**src/rtl/shift_pkg.sv**
```systemverilog
// Shared types and constants for the parallel-in/serial-out shift serializer.
package shift_pkg;

    typedef enum logic {
        ST_IDLE  = 1'b0,
        ST_SHIFT = 1'b1
    } state_t;

    localparam logic DIR_LSB   = 1'b0;
    localparam logic DIR_MSB   = 1'b1;
    localparam int   WIDTH_MIN = 1;
    localparam int   WIDTH_MAX = 1024;

endpackage

```
**src/rtl/shift_beat_counter.sv**
```systemverilog
// Beat down-counter: clear beats load, load beats decrement, saturates at zero.
// Latency: count and zero flag update one cycle after the command.
// Backpressure: none; the caller gates dec with the accepted beat.
module shift_beat_counter #(
    parameter int CNT_W = 6
) (
    input  logic             clk,
    input  logic             reset,
    input  logic             clr,
    input  logic             load,
    input  logic [CNT_W-1:0] load_val,
    input  logic             dec,
    output logic [CNT_W-1:0] cnt,
    output logic             zero
);

    always_ff @(posedge clk or negedge reset) begin
        if (!reset) begin
            cnt <= '0;
        end else if (clr) begin
            cnt <= '0;
        end else if (load) begin
            cnt <= load_val;
        end else if (dec && (cnt != '0)) begin
            cnt <= cnt - 1'b1;
        end
    end

    assign zero = (cnt == '0);

endmodule

```
**src/rtl/piso_shift_serializer.sv**
```systemverilog
// Parallel-in/serial-out serializer: one word in, WIDTH bits out, MSB- or LSB-first.
// Latency: first bit valid the cycle after load accept; back-to-back words with no bubble.
// Backpressure: ser_ready stalls hold all state; load_ready only in IDLE or on the last beat.
module piso_shift_serializer
    import shift_pkg::*;
#(
    parameter int   WIDTH    = 32,
    parameter logic FILL_BIT = 1'b0
) (
    input  logic             clk,
    input  logic             reset,
    input  logic             abort,
    input  logic             load_valid,
    output logic             load_ready,
    input  logic [WIDTH-1:0] load_data,
    input  logic             load_msb_first,
    output logic             ser_valid,
    input  logic             ser_ready,
    output logic             ser_out,
    output logic             ser_last,
    output logic             busy
);

    localparam int CNT_W = $clog2(WIDTH + 1);

    if (WIDTH < WIDTH_MIN || WIDTH > WIDTH_MAX) begin : g_width_check
        $error("piso_shift_serializer: WIDTH out of range 1..1024");
    end

    state_t           state;
    logic [WIDTH-1:0] sreg;
    logic [WIDTH-1:0] sreg_shifted;
    logic             dir_q;
    logic [CNT_W-1:0] cnt;
    logic             cnt_zero;
    logic             beat;
    logic             last_beat;
    logic             accept;

    assign beat       = ser_valid & ser_ready;
    assign last_beat  = beat & cnt_zero;
    assign load_ready = ~abort & ((state == ST_IDLE) | last_beat);
    assign accept     = load_valid & load_ready;

    // Shift toward the head bit; the vacated tail takes FILL_BIT.
    always_comb begin
        sreg_shifted = sreg;
        if (dir_q == DIR_MSB) begin
            sreg_shifted    = sreg << 1;
            sreg_shifted[0] = FILL_BIT;
        end else begin
            sreg_shifted          = sreg >> 1;
            sreg_shifted[WIDTH-1] = FILL_BIT;
        end
    end

    always_ff @(posedge clk or negedge reset) begin
        if (!reset) begin
            state <= ST_IDLE;
            sreg  <= '0;
            dir_q <= DIR_MSB;
        end else if (abort) begin
            state <= ST_IDLE;
            sreg  <= '0;
        end else if (accept) begin
            state <= ST_SHIFT;
            sreg  <= load_data;
            dir_q <= load_msb_first;
        end else if (last_beat) begin
            // Clearing the register keeps ser_out low while idle.
            state <= ST_IDLE;
            sreg  <= '0;
        end else if (beat) begin
            sreg  <= sreg_shifted;
        end
    end

    shift_beat_counter #(
        .CNT_W (CNT_W)
    ) u_cnt (
        .clk      (clk),
        .reset    (reset),
        .clr      (abort),
        .load     (accept),
        .load_val (CNT_W'(WIDTH - 1)),
        .dec      (beat),
        .cnt      (cnt),
        .zero     (cnt_zero)
    );

    assign ser_valid = (state == ST_SHIFT);
    assign busy      = (state == ST_SHIFT);
    assign ser_out   = (dir_q == DIR_MSB) ? sreg[WIDTH-1] : sreg[0];
    assign ser_last  = ser_valid & cnt_zero;

endmodule
```
**config.mk**
```make
export PLATFORM = ihp-sg13g2
export DESIGN_NAME = piso_shift_serializer
export DESIGN_NICKNAME = d
export VERILOG_FILES = /design/src/rtl/shift_pkg.sv /design/src/rtl/shift_beat_counter.sv /design/src/rtl/piso_shift_serializer.sv
export SDC_FILE = /design/constraint.sdc
export NUM_CORES = 1
export LEC_CHECK = 0
export BUFFER_PORTS_ARGS = -buffer_cell sg13g2_buf_1
export CORE_ASPECT_RATIO = 1.2
export CORE_MARGIN = 20
export CORE_UTILIZATION = 61
export DETAILED_ROUTE_END_ITERATION = 10
export PLACE_DENSITY_LB_ADDON = 0.05
export SETUP_SLACK_MARGIN = 0.1
export SYNTH_ARGS = -nofsm -noshare
export SYNTH_HDL_FRONTEND = slang
export SYNTH_SLANG_ARGS = --single-unit
export TNS_END_PERCENT = 30
```
**constraint.sdc**
```tcl
create_clock -name clk -period 2.3 [get_ports clk]
set_input_delay 0.115 -clock clk [delete_from_list [all_inputs] [get_ports clk]]
set_output_delay 0.115 -clock clk [all_outputs]
set_load 0.1 [all_outputs]
```
Word level (Yosys, flattened, before mapping) --
Cells that the tools add are included.
Word-level totals: bits in registers 40, word-level logic and storage cells 32
Operators by class: add/sub/neg operators 1, mux-type cells 12, bitwise logic cells 8, reduce and logical (&&, ||, !) cells 7
Operators by type and width (count):
- 32-bit two-way mux | 5
- 6-bit two-way mux | 3
- 6-bit logical NOT | 1
- 3-bit nonzero test | 2
- 6-bit nonzero test | 1
- 6-bit by 1-bit subtractor with 6-bit output, second input constant | 1
- 1-bit AND | 5
- 1-bit two-way mux | 4
- 4-bit nonzero test | 1
- 1-bit inverter | 2
- 2-bit AND reduction | 1
- 1-bit logical AND | 1
- 1-bit bitwise OR | 1

Logic depth before layout (Yosys ltp) --
Gate-level depths: netlist of run 1.
depth in word-level cells 7, depth in mapped cells 8, depth with buffers taken out 5

Hierarchy --
A second synthesis of run 1 with hierarchy kept.
Unflattened totals: cells, all modules 284, area, all modules 4276.4 um^2
Modules (own cells, without submodules):
- piso_shift_serializer | times used 1, cells an instance 233, area each 3552.5 um^2, seq. area each 1665.6 um^2
- shift_beat_counter | times used 1, cells an instance 51, area each 723.9 um^2, seq. area each 293.9 um^2

Worst setup path after synthesis of run 1 --
Ideal clock, no wire load.
kind flip-flop to flip-flop, start reg state (netlist: busy), end reg sreg[10], library setup time 0.128 ns, arrival 1.334 ns, data required time 2.172 ns, setup slack 0.837 ns, cell stages (with the launch flop) 9, period minus slack after synthesis 1.463 ns, path through dfrbpq_1 > and2_1 > buf_1 > nand3_1 > and2_1 > buf_1 > buf_4 > a22oi_1 > a21oi_1
Between the ends: longest elaborated chain between the ends 7, elaborated cells between the ends (all ways) 10, those cells by class 3 x mux; 6 x bitwise; 1 x reduce/logical
RTL lines:
- start, declared | RTL line piso_shift_serializer.sv:30 | state_t state;
- start signal, assigned | RTL line piso_shift_serializer.sv:59 | state <= ST_IDLE;
- start signal, assigned | RTL line piso_shift_serializer.sv:63 | state <= ST_IDLE;
- start signal, assigned | RTL line piso_shift_serializer.sv:66 | state <= ST_SHIFT;
- 1-bit AND | RTL line piso_shift_serializer.sv:40 | assign beat = ser_valid & ser_ready;
- 1-bit AND | RTL line piso_shift_serializer.sv:41 | assign last_beat = beat & cnt_zero;
- 1-bit bitwise OR | RTL line piso_shift_serializer.sv:42 | assign load_ready = ~abort & ((state == ST_IDLE) | last_beat);
- 1-bit AND | RTL line piso_shift_serializer.sv:42
- 1-bit AND | RTL line piso_shift_serializer.sv:43 | assign accept = load_valid & load_ready;
- 32-bit two-way mux | RTL line piso_shift_serializer.sv:65 | end else if (accept) begin
- 32-bit two-way mux | RTL line piso_shift_serializer.sv:62 | end else if (abort) begin
- end signal, assigned | RTL line piso_shift_serializer.sv:67 | sreg <= load_data;
- end signal, assigned | RTL line piso_shift_serializer.sv:74 | sreg <= sreg_shifted;
- end, declared | RTL line piso_shift_serializer.sv:31 | logic [WIDTH-1:0] sreg;
Parallel ways exist; a longest one is shown, timed or not. A chain may end at the register's enable or synchronous reset.

Worst setup path in the final report of run 1 --
start reg u_cnt.cnt[0], end reg sreg[15]
Between the ends: longest elaborated chain between the ends 7, elaborated cells between the ends (all ways) 9, those cells by class 3 x mux; 4 x bitwise; 2 x reduce/logical
RTL lines:
- start, declared | RTL line shift_beat_counter.sv:13 | output logic [CNT_W-1:0] cnt,
- start signal, assigned | RTL line shift_beat_counter.sv:23 | cnt <= load_val;
- start signal, assigned | RTL line shift_beat_counter.sv:25 | cnt <= cnt - 1'b1;
- 6-bit logical NOT * | RTL line shift_beat_counter.sv:29 | assign zero = (cnt == '0);
- 1-bit AND * | RTL line piso_shift_serializer.sv:41
- 1-bit bitwise OR | RTL line piso_shift_serializer.sv:42
- 1-bit AND | RTL line piso_shift_serializer.sv:42
- 1-bit AND | RTL line piso_shift_serializer.sv:43
- 32-bit two-way mux | RTL line piso_shift_serializer.sv:65
- 32-bit two-way mux | RTL line piso_shift_serializer.sv:62
Mark *: on every way between the ends. The rest lies on a longest branch, timed or not.

==> qor.csv, run 1 <==
stage,metric,value,unit
global_routing,grt_use_total,0.0701,
timing,finalHoldViolCount,0,
placement,port_buffers,42,
cts,htreeDepth,3,
cts,cts_hold_buffers,0,
cells_and_area,final_net_count,344,
setup_path,max_stage_delay,0.31,ns
cells_and_area,final_common_cell,buf_1,
cells_and_area,drive_gt1_frac,0.0493,
power_and_ir_drop,seq_power_share,0.634,
setup_path,crit_type,register to register,
detailed_routing,first_pass_iters,4,
cts,clock_path_buffers,2,
setup_path,startpoint_type,register,
placement,place_congestion,0.493,
cts,cts-root-buf,buf_4,
timing,drv_fanout,0,
setup_path,reg2regPathDepth,7,
detailed_routing,wirelength,7.38,mm
power_and_ir_drop,power_density,388,mW/mm2
job,max-cap-violations,0,
global_routing,grt_pass1_wl,12.0,mm
cts,numCtsBuffers,9,
power_and_ir_drop,p_switching,393,uW
detailed_routing,ant_nets,0,
placement,dp_hpwl,5.76,mm
synth,ys_ff_latch,40,
setup_path,cp.required,2.40,ns
floorplanning,floorplan.io_pins,43,
floorplanning,core,0.00651,mm2
global_routing,grt_pass1_vias,2038,
power_and_ir_drop,total_power,1780,uW
synth,synth_top_flop_cell,dfrbpq_1,
setup_path,cp_num_buf_inv,2,
timing,finalCritPeriodShare,0.756,
outcome,outcome,"complete, no violations",
floorplanning,tap_cells,0,
detailed_routing,drtIter0Drc,119,
setup_path,cpMaxStageDelayCell,nor4_2,
cts,clk_pin_slew,0.04,ns
setup_path,cp_top_family,simple AND/OR/NAND/NOR gates,
timing,setup_tns,0,ns
timing,fmax,575,MHz
power_and_ir_drop,intPower,1390,uW
detailed_routing,viasPerCell,6.31,
detailed_routing,vias,1919,
global_routing,globalRouteOverflowTotal,0,
cts,postCtsResizedCells,0,
synth,yosysSeqAreaShare,0.471,
synth,yosys_warnings,1,
min_path,hold_depth,2,
floorplanning,fp.dieW,115,um
setup_path,critPathMaxFanout,8,
timing,setup_viol,0,
synth,syn-instance-count,244,
floorplanning,start_util,0.639,
timing,fin_skew,0.00315,ns
cells_and_area,areaGrowthSynthToFinish,10.2,%
power_and_ir_drop,leakagePower,0.141,uW
setup_path,cp_common_cell,buf_1,
timing,rsz0062_at_grt,no,
synth,netlist_area,0.00416,mm2
detailed_routing,drc,0,
power_and_ir_drop,vdd_ir_drop_max,0.00227,V
global_routing,grt_max_degree,9,
synth,syn_area_per_cell,17.1,um2
setup_path,cp-end-kind,register,
floorplanning,core.rowCount,23,
cts,clkLatencyLatePin,0.23,ns
timing,worst_slew_pin_slew,0.426,ns
power_and_ir_drop,clkPwrFrac,0.165,
floorplanning,die-area,0.0151,mm2
cts,cts_sinks,40,
power_and_ir_drop,combPwrFrac,0.200,
setup_path,cp.arrival,1.84,ns
floorplanning,dieHeight,130,um
setup_path,cp.depth,7,
cts,cts_tree,done,
timing,fin_crit,1.74,ns
timing,max-slew-margin-rel,0.830,
min_path,worstHoldPathType,input port to register,
detailed_routing,avgRoutedWirePerCell,24.3,um
cts,postCtsSetupBuffers,0,
timing,maxSlewViolCount,0,
setup_path,crit_chain,"nor4_2, nand3_1, a21oi_2, buf_1, buf_1, a22oi_1, a21oi_1",
cells_and_area,n_antenna_cell,0,
power_and_ir_drop,p_sw_frac,0.220,
synth,synth_nets,282,
cells_and_area,fin_util,0.704,
synth,ys_types,25,
cells_and_area,mostFrequentLayoutCells,"buf_1, dfrbpq_1, nor2_1, a21oi_1, a22oi_1",
global_routing,antenna_found_initial,0,
## final timing paths
kind | from | to | slack, ns
max | u_cnt.cnt[0]$_DFFE_PN0P_ | sreg[15]$_DFFE_PN0P_ | 0.56
min | load_msb_first | dir_q$_DFFE_PN1P_ | 0.03
max reg2reg | u_cnt.cnt[0]$_DFFE_PN0P_ | sreg[15]$_DFFE_PN0P_ | 0.56
min reg2reg | u_cnt.cnt[5]$_DFFE_PN0P_ | u_cnt.cnt[5]$_DFFE_PN0P_ | 0.30
max in group asynchronous | reset | sreg[1]$_DFFE_PN0P_ | 1.52
min in group asynchronous | reset | sreg[25]$_DFFE_PN0P_ | 0.22
## worst reg2reg max path: cells and delay by family, from the launching register on
family | cells | stage delay [ns]
AOI/OAI and AO/OA | 3 | 0.42
and+or+nand+nor | 2 | 0.54
DFF | 1 | 0.23
buffers and inverters | 2 | 0.44
## layout make-up
class / count / area (um2)
inverter: 9 / 50.8
timing repair buffer: 73 / 539
sequential: 40 / 1960
multi-input combinational: 173 / 1900
fill: 325 / 1930
clock buffer: 9 / 131
## per-layer routing
layer	wire length (um)	global-route usage	up-vias
Metal1	-	-	1031
Metal2	4220	0.188	862
Metal3	3110	0.104	24
Metal4	52	0	2
Metal5	3	0	-
## stage by stage
step / worst slack, ns / std cells / area [um2] / hold slack (ns)
floorplan: 0.837 / 244 / 4160 / 0.187
global placement: 0.686 / 295 / 4450 / 0.267
detailed placement: 0.584 / 295 / 4450 / 0.268
CTS: 0.587 / 304 / 4580 / 0.0255
global route: 0.381 / 304 / 4580 / 0.0213
finish: 0.560 / 304 / 4580 / 0.0290
## kinds of logic after synthesis
family	count (synthesis)	synth area share
and+or+nand+nor	60	0.120
AOI/OAI and AO/OA	80	0.193
muxes	33	0.144
DFF	40	0.471
buffers and inverters	31	0.0715
## registers in the layout (all words and copies together), names as in the netlist
signal / cells
sreg: 32
dir_q: 1
busy: 1
u_cnt.cnt: 6
## cell usage after synthesis (2+ instances only)
| cell | number | share of area |
|---|---|---|
| buf_8 | 4 | 0.023 |
| o21ai_1 | 8 | 0.017 |
| nor3_1 | 3 | 0.0065 |
| buf_4 | 3 | 0.010 |
| inv_1 | 8 | 0.010 |
| mux2_1 | 32 | 0.14 |
| a22oi_1 | 33 | 0.086 |
| dfrbpq_1 | 40 | 0.47 |
| buf_1 | 15 | 0.026 |
| and2_1 | 3 | 0.0065 |
| nand2_1 | 5 | 0.0087 |
| nor4_1 | 2 | 0.0052 |
| nor2b_1 | 2 | 0.0044 |
| a221oi_1 | 2 | 0.0070 |
| a21oi_1 | 35 | 0.076 |
| and3_1 | 3 | 0.0092 |
| nor2_1 | 37 | 0.065 |
| nand3_1 | 2 | 0.0044 |
## power by group through the flow
| stage | sequential [uW] | clock, uW | combinational, uW |
|---|---|---|---|
| finish | 1130 | 295 | 356 |
| detailed placement | 1140 | 0 | 353 |
| CTS | 1130 | 305 | 355 |
| global placement | 1140 | 0 | 348 |
| global route | 1140 | 330 | 391 |
| floorplan | 1130 | 0 | 288 |
Power figures use the tool's default switching activity.
==> inputs of run 2 (changes only) <==
--- a/config.mk
+++ b/config.mk
@@ -5,10 +5,11 @@
 export SDC_FILE = /design/constraint.sdc
 export NUM_CORES = 1
 export LEC_CHECK = 0
+export ABC_AREA = 1
 export BUFFER_PORTS_ARGS = -buffer_cell sg13g2_buf_1
 export CORE_ASPECT_RATIO = 1.2
 export CORE_MARGIN = 20
-export CORE_UTILIZATION = 61
+export CORE_UTILIZATION = 59
 export DETAILED_ROUTE_END_ITERATION = 10
 export PLACE_DENSITY_LB_ADDON = 0.05
 export SETUP_SLACK_MARGIN = 0.1
==> constraint.sdc (replaced) <==
create_clock -name clk -period 1.8 [get_ports clk]
set_input_delay 0.09 -clock clk [delete_from_list [all_inputs] [get_ports clk]]
set_output_delay 0.09 -clock clk [all_outputs]
set_load 0.1 [all_outputs]
==> qor.csv, run 2 <==
stage,metric,value,unit,change
synth,yosys_warnings,1,,unchanged
global_routing,grt_use_total,0.0709,,was 0.0701
timing,setup_viol,0,,unchanged
global_routing,grt_max_degree,9,,unchanged
detailed_routing,drtIter0Drc,172,,was 119
cells_and_area,instances_no_fill,449,,was 304
floorplanning,floorplan.io_pins,43,,unchanged
power_and_ir_drop,leakagePower,0.195,uW,was 0.141 uW
floorplanning,die-area,0.0176,mm2,was 0.0151 mm2
floorplanning,core.rowCount,26,,was 23
detailed_routing,ant_nets,0,,unchanged
setup_path,startpoint_type,register,,unchanged
floorplanning,core,0.00826,mm2,was 0.00651 mm2
timing,worst_slew_pin_slew,0.492,ns,was 0.426 ns
cts,clkLatencyLatePin,0.23,ns,about the same
synth,ys_types,22,,was 25
power_and_ir_drop,total_power,2420,uW,was 1780 uW
setup_path,cp.required,1.91,ns,was 2.40 ns
cts,cts-root-buf,buf_4,,unchanged
detailed_routing,wirelength,8.94,mm,was 7.38 mm
timing,setup_tns,0,ns,unchanged
cts,clk_pin_slew,0.04,ns,about the same
synth,synth.most_common_cell,nand2_1,,was dfrbpq_1
synth,synth_common_cells,"nand2_1, nand2b_1, inv_1",,"was dfrbpq_1, nor2_1, a21oi_1"
cells_and_area,fin_util,0.663,,was 0.704
detailed_routing,first_pass_iters,4,,unchanged
synth,netlist_area,0.00506,mm2,was 0.00416 mm2
cts,cts_tree,done,,unchanged
timing,fmax,633,MHz,was 575 MHz
cells_and_area,reg.largest.list,"sreg (32), u_cnt.cnt (6)",,unchanged
timing,finalCritPeriodShare,0.877,,was 0.756
synth,synth_top_flop_cell,dfrbpq_1,,unchanged
global_routing,antenna_found_initial,0,,unchanged
detailed_routing,avgRoutedWirePerCell,19.9,um,was 24.3 um
timing,rsz0062_at_grt,no,,unchanged
global_routing,grt_pass1_vias,2480,,was 2038
power_and_ir_drop,vdd_ir_drop_max,0.00636,V,was 0.00227 V
setup_path,crit_type,register to register,,unchanged
detailed_routing,viasPerCell,5.54,,was 6.31
setup_path,cp_num_buf_inv,4,,was 2
timing,max-slew-margin-rel,0.804,,was 0.830
cells_and_area,drive_gt1_frac,0.109,,was 0.0493
synth,ys_ff_latch,40,,unchanged
setup_path,cpMaxStageDelayCell,dfrbpq_1,,was nor4_2
cts,postCtsResizedCells,0,,unchanged
cells_and_area,final_common_cell,buf_1,,unchanged
setup_path,max_stage_delay,0.21,ns,was 0.31 ns
cts,cts_hold_buffers,0,,unchanged
floorplanning,start_util,0.613,,was 0.639
setup_path,cp.arrival,1.69,ns,was 1.84 ns
cells_and_area,n_antenna_cell,0,,unchanged
cells_and_area,final_net_count,489,,was 344
global_routing,grt_pass1_wl,14.4,mm,was 12.0 mm
synth,synth_area_leaders,"dfrbpq_1, nand2b_1, a21oi_2, nand2_1, nand3_1",,"was dfrbpq_1, mux2_1, a22oi_1, a21oi_1, nor2_1"
cts,clock_path_buffers,2,,unchanged
placement,dp_hpwl,6.88,mm,was 5.76 mm
synth,syn-instance-count,381,,was 244
synth,netlist.area_leader.share,0.387,,was 0.471
placement,port_buffers,42,,unchanged
timing,finalHoldViolCount,0,,unchanged
cells_and_area,mostFrequentLayoutCells,"buf_1, nand2_1, nand2b_1, inv_1, dfrbpq_1",,"was buf_1, dfrbpq_1, nor2_1, a21oi_1, a22oi_1"
synth,yosysTopAreaCell,dfrbpq_1,,unchanged
floorplanning,tap_cells,0,,unchanged
synth,synth_nets,419,,was 282
setup_path,critPathMaxFanout,8,,unchanged
job,max-cap-violations,0,,unchanged
timing,drv_fanout,0,,unchanged
synth,yosysSeqAreaShare,0.387,,was 0.471
cts,numCtsBuffers,9,,unchanged
power_and_ir_drop,power_density,443,mW/mm2,was 388 mW/mm2
setup_path,cp_top_family,simple AND/OR/NAND/NOR gates,,unchanged
placement,dp_cells,437,,was 295
cells_and_area,areaGrowthSynthToFinish,8.10,%,was 10.2%
floorplanning,fp.dieW,125,um,was 115 um
synth,syn_area_per_cell,13.3,um2,was 17.1 um2
timing,fin_skew,0.00455,ns,was 0.00315 ns
setup_path,cp_common_cell,nand3_1,,was buf_1
floorplanning,dieHeight,141,um,was 130 um
cells_and_area,largest-register,sreg,,unchanged
outcome,outcome,"complete, no violations",,unchanged
placement,place_congestion,0.526,,was 0.493
cells_and_area,largest_reg_flops,32,,unchanged
global_routing,globalRouteOverflowTotal,0,,unchanged
cts,cts_sinks,40,,unchanged
timing,fin_crit,1.58,ns,was 1.74 ns
detailed_routing,vias,2486,,was 1919
cts,htreeDepth,3,,unchanged
timing,maxSlewViolCount,0,,unchanged
setup_path,crit_chain,"nor2_2, nand3_1, nor2b_2, nand3_1, buf_4, a21oi_2, buf_2, buf_1, nand3_1, nand2_1, inv_1, a21oi_2",,"was nor4_2, nand3_1, a21oi_2, buf_1, buf_1, a22oi_1, a21oi_1"
min_path,worstHoldPathType,input port to register,,unchanged
detailed_routing,drc,0,,unchanged
setup_path,cp-end-kind,register,,unchanged
## run 2: stage by stage
| step | hold WS (ns) | worst slack, ns | area, um2 |
|---|---|---|---|
| 2_1_floorplan | 0.172 | 0.170 | 5060 |
| 3_3_place_gp | 0.251 | 0.256 | 5310 |
| 3_5_place_dp | 0.263 | 0.233 | 5310 |
| 4_1_cts | 0.0220 | 0.205 | 5460 |
| 5_1_grt | 0.0116 | 0.0819 | 5470 |
| 6_report | 0.0207 | 0.221 | 5470 |
## run 2: final timing paths
path / startpoint / endpoint / slack (ns) / cells past startpoint
min: load_msb_first / dir_q$_DFFE_PN1P_ / 0.02 / 2
max in group asynchronous: reset / sreg[2]$_DFFE_PN0P_ / 1.06 / 3
max reg2reg: u_cnt.cnt[0]$_DFFE_PN0P_ / sreg[15]$_DFFE_PN0P_ / 0.22 / 12
min reg2reg: sreg[0]$_DFFE_PN0P_ / sreg[0]$_DFFE_PN0P_ / 0.30 / 2
max: u_cnt.cnt[0]$_DFFE_PN0P_ / sreg[15]$_DFFE_PN0P_ / 0.22 / 12
min in group asynchronous: reset / u_cnt.cnt[3]$_DFFE_PN0P_ / 0.15 / 1
## run 2: layout make-up
cell class | count | area (um2)
fill | 462 | 2780
multi-input combinational | 265 | 2440
sequential | 40 | 1960
timing repair buffer | 87 | 682
inverter | 48 | 261
clock buffer | 9 | 131
## run 2: what timing repair did
item | in CTS | in global routing
setup buffers | 2 | 1
pin swaps | 1 | 1
endpoints found under the setup margin | 1 | 19
## run 2: worst reg2reg max path: stages (launching register included)
cell and delay (ns):
dfrbpq_1 0.21, nor2_2 0.10, nand3_1 0.15, nor2b_2 0.10, nand3_1 0.12, buf_4 0.11
a21oi_2 0.11, buf_2 0.15, buf_1 0.17, nand3_1 0.12, nand2_1 0.06, inv_1 0.04
a21oi_2 0.05
## run 2: kinds of logic (layout without fill, tap and decap cells)
| logic type | Yosys count | count (layout) | synth area share |
|---|---|---|---|
| and+or+nand+nor | 182 | 182 | 0.297 |
| AOI/OAI and AO/OA | 80 | 80 | 0.177 |
| buffers and inverters | 76 | 144 | 0.131 |
| DFF | 40 | 40 | 0.387 |
| xor gates and xnor gates | 3 | 3 | 0.00860 |
## run 2: routing by layer
layer	wire (um)	vias to the layer above	share of wire	global-route usage
Metal1	-	1371	-	-
Metal2	4850	1079	0.54	0.183
Metal3	3920	33	0.44	0.110
Metal4	151	3	0.017	0
Metal5	16	-	0.0018	0
## run 2: where the power goes
part           total, uW  internal (uW)  switching [uW]
clock                387            183             203
combinational        589            265             324
sequential          1450           1380            69.4
total               2420           1830             597
==> inputs of run 3 (changes only) <==
--- a/config.mk
+++ b/config.mk
@@ -15,5 +15,6 @@
 export SETUP_SLACK_MARGIN = 0.1
 export SYNTH_ARGS = -nofsm -noshare
 export SYNTH_HDL_FRONTEND = slang
+export SYNTH_HIERARCHICAL = 1
 export SYNTH_SLANG_ARGS = --single-unit
 export TNS_END_PERCENT = 30
==> qor.csv, run 3 <==
stage,metric,value,unit,change
detailed_routing,vias,2794,,was 2486
cells_and_area,multi_input_area,0.00274,mm2,was 0.00244 mm2
cells_and_area,n_antenna_cell,0,,unchanged
floorplanning,core,0.00849,mm2,was 0.00826 mm2
global_routing,grt_pass1_vias,2768,,was 2480
placement,port_buffers,42,,unchanged
outcome,outcome,"complete, no violations",,unchanged
cells_and_area,largest_reg_flops,32,,unchanged
synth,synth_common_cells,"nand2_1, nand2_2, inv_1",,"was nand2_1, nand2b_1, inv_1"
min_path,worstHoldPathType,input port to register,,unchanged
cts,clkLatencyLatePin,0.22,ns,was 0.23 ns
detailed_routing,viasPerCell,5.53,,was 5.54
global_routing,grt_pass1_wl,16.0,mm,was 14.4 mm
setup_path,startpoint_type,register,,unchanged
min_path,hold_start,load_msb_first,,unchanged
cts,cts-root-buf,buf_4,,unchanged
setup_path,cp.arrival,1.69,ns,about the same
floorplanning,tap_cells,0,,unchanged
synth,yosysSeqAreaShare,0.367,,was 0.387
timing,setup_viol,0,,unchanged
cells_and_area,seq_area,0.00196,mm2,unchanged
setup_path,critPathMaxFanout,8,,unchanged
timing,max-slew-margin-rel,0.830,,was 0.804
setup_path,reg2reg_setup_slack,0.22,ns,about the same
timing,fmax,634,MHz,was 633 MHz
timing,setup_tns,0,ns,unchanged
synth,syn-instance-count,428,,was 381
floorplanning,fp.dieW,127,um,was 125 um
synth,yosys_warnings,4,,was 1
setup_path,crit_type,register to register,,unchanged
global_routing,antenna_found_initial,0,,unchanged
placement,dp_cells,492,,was 437
detailed_routing,wirelength,9.76,mm,was 8.94 mm
cells_and_area,reg.largest.list,"sreg (32), u_cnt/cnt (6)",,"was sreg (32), u_cnt.cnt (6)"
floorplanning,dieHeight,144,um,was 141 um
timing,rsz0062_at_grt,yes,,was no
global_routing,grt_max_degree,9,,unchanged
timing,fin_skew,0.00433,ns,was 0.00455 ns
global_routing,grt_use_total,0.0761,,was 0.0709
cts,cts_hold_buffers,0,,unchanged
cts,cts_tree,done,,unchanged
timing,finalCritPeriodShare,0.877,,about the same
cells_and_area,areaGrowthSynthToFinish,9.86,%,was 8.10%
synth,yosysTopAreaCell,dfrbpq_1,,unchanged
detailed_routing,drtIter0Drc,152,,was 172
timing,finalHoldViolCount,0,,unchanged
cts,clock_path_buffers,2,,unchanged
synth,ys_types,25,,was 22
min_path,min_to,dir_q$_DFFE_PN1P_,,unchanged
synth,synth.most_common_cell,nand2_1,,unchanged
power_and_ir_drop,leakagePower,0.187,uW,was 0.195 uW
timing,maxSlewViolCount,0,,unchanged
cells_and_area,mostFrequentLayoutCells,"nand2_1, buf_1, nand2_2, inv_1, dfrbpq_1",,"was buf_1, nand2_1, nand2b_1, inv_1, dfrbpq_1"
timing,worst_slew_pin_slew,0.427,ns,was 0.492 ns
synth,syn_area_per_cell,12.5,um2,was 13.3 um2
cells_and_area,final_net_count,545,,was 489
power_and_ir_drop,total_power,2480,uW,was 2420 uW
timing,fin_crit,1.58,ns,about the same
floorplanning,floorplan.io_pins,43,,unchanged
synth,ys_ff_latch,40,,unchanged
power_and_ir_drop,vdd_ir_drop_max,0.00731,V,was 0.00636 V
floorplanning,core.rowCount,26,,unchanged
floorplanning,start_util,0.628,,was 0.613
cells_and_area,instances_no_fill,505,,was 449
job,max-cap-violations,0,,unchanged
setup_path,r2r_start,u_cnt/cnt[0]$_DFFE_PN0P_,,was u_cnt.cnt[0]$_DFFE_PN0P_
synth,netlist_area,0.00534,mm2,was 0.00506 mm2
cts,cts_sinks,40,,unchanged
setup_path,cp.required,1.91,ns,about the same
synth,netlist.area_leader.share,0.367,,was 0.387
floorplanning,die-area,0.0183,mm2,was 0.0176 mm2
cells_and_area,final_common_cell,nand2_1,,was buf_1
placement,dp_hpwl,7.75,mm,was 6.88 mm
synth,synth_top_flop_cell,dfrbpq_1,,unchanged
placement,place_congestion,0.503,,was 0.526
cells_and_area,drive_gt1_frac,0.182,,was 0.109
synth,synth_area_leaders,"dfrbpq_1, nand2_1, nand2_2, nand4_1, o21ai_1",,"was dfrbpq_1, nand2b_1, a21oi_2, nand2_1, nand3_1"
detailed_routing,avgRoutedWirePerCell,19.3,um,was 19.9 um
detailed_routing,drc,0,,unchanged
detailed_routing,first_pass_iters,4,,unchanged
global_routing,globalRouteOverflowTotal,0,,unchanged
setup_path,cp-end-kind,register,,unchanged
cts,htreeDepth,3,,unchanged
cells_and_area,nFillCells,466,,was 462
cts,numCtsBuffers,9,,unchanged
cells_and_area,largest-register,sreg,,unchanged
power_and_ir_drop,power_density,423,mW/mm2,was 443 mW/mm2
setup_path,reg2reg_to,sreg[19]$_DFFE_PN0P_,,was sreg[15]$_DFFE_PN0P_
min_path,hold_depth,2,,unchanged
cts,clk_pin_slew,0.04,ns,about the same
setup_path,reg2regPathDepth,13,,was 12
detailed_routing,ant_nets,0,,unchanged
timing,drv_fanout,0,,unchanged
## run 3: cell count changes after synthesis, sizes merged, moves of 2 or more
cell,before,now
a21oi,44,9
xnor2,2,0
nand4,0,30
nor2,35,6
nand2b,51,1
inv,48,51
nand2,57,210
nand3,35,10
## run 3: final cells by class
class                   instances  area share
inverters                      51      0.0504
repair buffers                 91       0.118
flip-flops and latches         40       0.334
tie cells                       6     0.00743
clock buffers                   9      0.0223
multi-input cells             308       0.467
## run 3: worst max-delay path by stage
stage | startpoint | endpoint | slack, ns
finish | u_cnt/cnt[0]$_DFFE_PN0P_ | sreg[19]$_DFFE_PN0P_ | 0.22
floorplan | u_cnt/cnt[0]$_DFFE_PN0P_ | sreg[31]$_DFFE_PN0P_ | 0.20
global placement | u_cnt/cnt[0]$_DFFE_PN0P_ | sreg[30]$_DFFE_PN0P_ | 0.29
detailed placement | u_cnt/cnt[0]$_DFFE_PN0P_ | sreg[27]$_DFFE_PN0P_ | 0.21
CTS | u_cnt/cnt[0]$_DFFE_PN0P_ | sreg[27]$_DFFE_PN0P_ | 0.19
global route | u_cnt/cnt[0]$_DFFE_PN0P_ | sreg[27]$_DFFE_PN0P_ | 0.04
## run 3: repair_timing
item | in CTS | in global routing
setup buffers | 0 | 4
gates resized for setup | 0 | 1
setup endpoints to repair | 0 | 25
## run 3: per-layer routing
metal | routed length [um] | global-route usage | share of wire
Metal2 | 5230 | 0.191 | 0.54
Metal4 | 329 | 0.000501 | 0.034
Metal3 | 4200 | 0.120 | 0.43
Metal5 | 0 | 0 | 0
## run 3: logic make-up (layout without fill, tap and decap cells)
family	count (synthesis)	count (layout)	synth area share
AOI/OAI and AO/OA	47	47	0.0840
buffers and inverters	78	151	0.117
DFF	40	40	0.367
other	2	6	0.00272
and+or+nand+nor	261	261	0.429
## run 3: metrics by stage
stage / setup slack, ns / hold WS [ns] / util / area (um2)
floorplan: 0.196 / 0.172 / - / 5370
global placement: 0.292 / 0.253 / 0.671 / 5700
detailed placement: 0.215 / 0.257 / 0.671 / 5700
CTS: 0.188 / 0.00827 / 0.687 / 5830
global route: 0.0447 / 0.00171 / 0.690 / 5860
finish: 0.222 / 0.0262 / 0.690 / 5860
## run 3: power by group
group	internal [uW]	switching [uW]	total (uW)
Clock	183	198	381
Combinational	216	404	620
Sequential	1400	83.5	1480
Total	1800	685	2480
## run 3: critical path, cell delays in order (launching register included)
cell and delay, ns:
dfrbpq_1 0.20, nor2_2 0.09, nand3_1 0.15, nor2_2 0.08, nand2_2 0.07, inv_1 0.09
a21oi_2 0.10, nor3_2 0.17, buf_1 0.19, buf_8 0.12, nand2_1 0.05, nand2_1 0.04
nand2_1 0.07, nand2_2 0.04
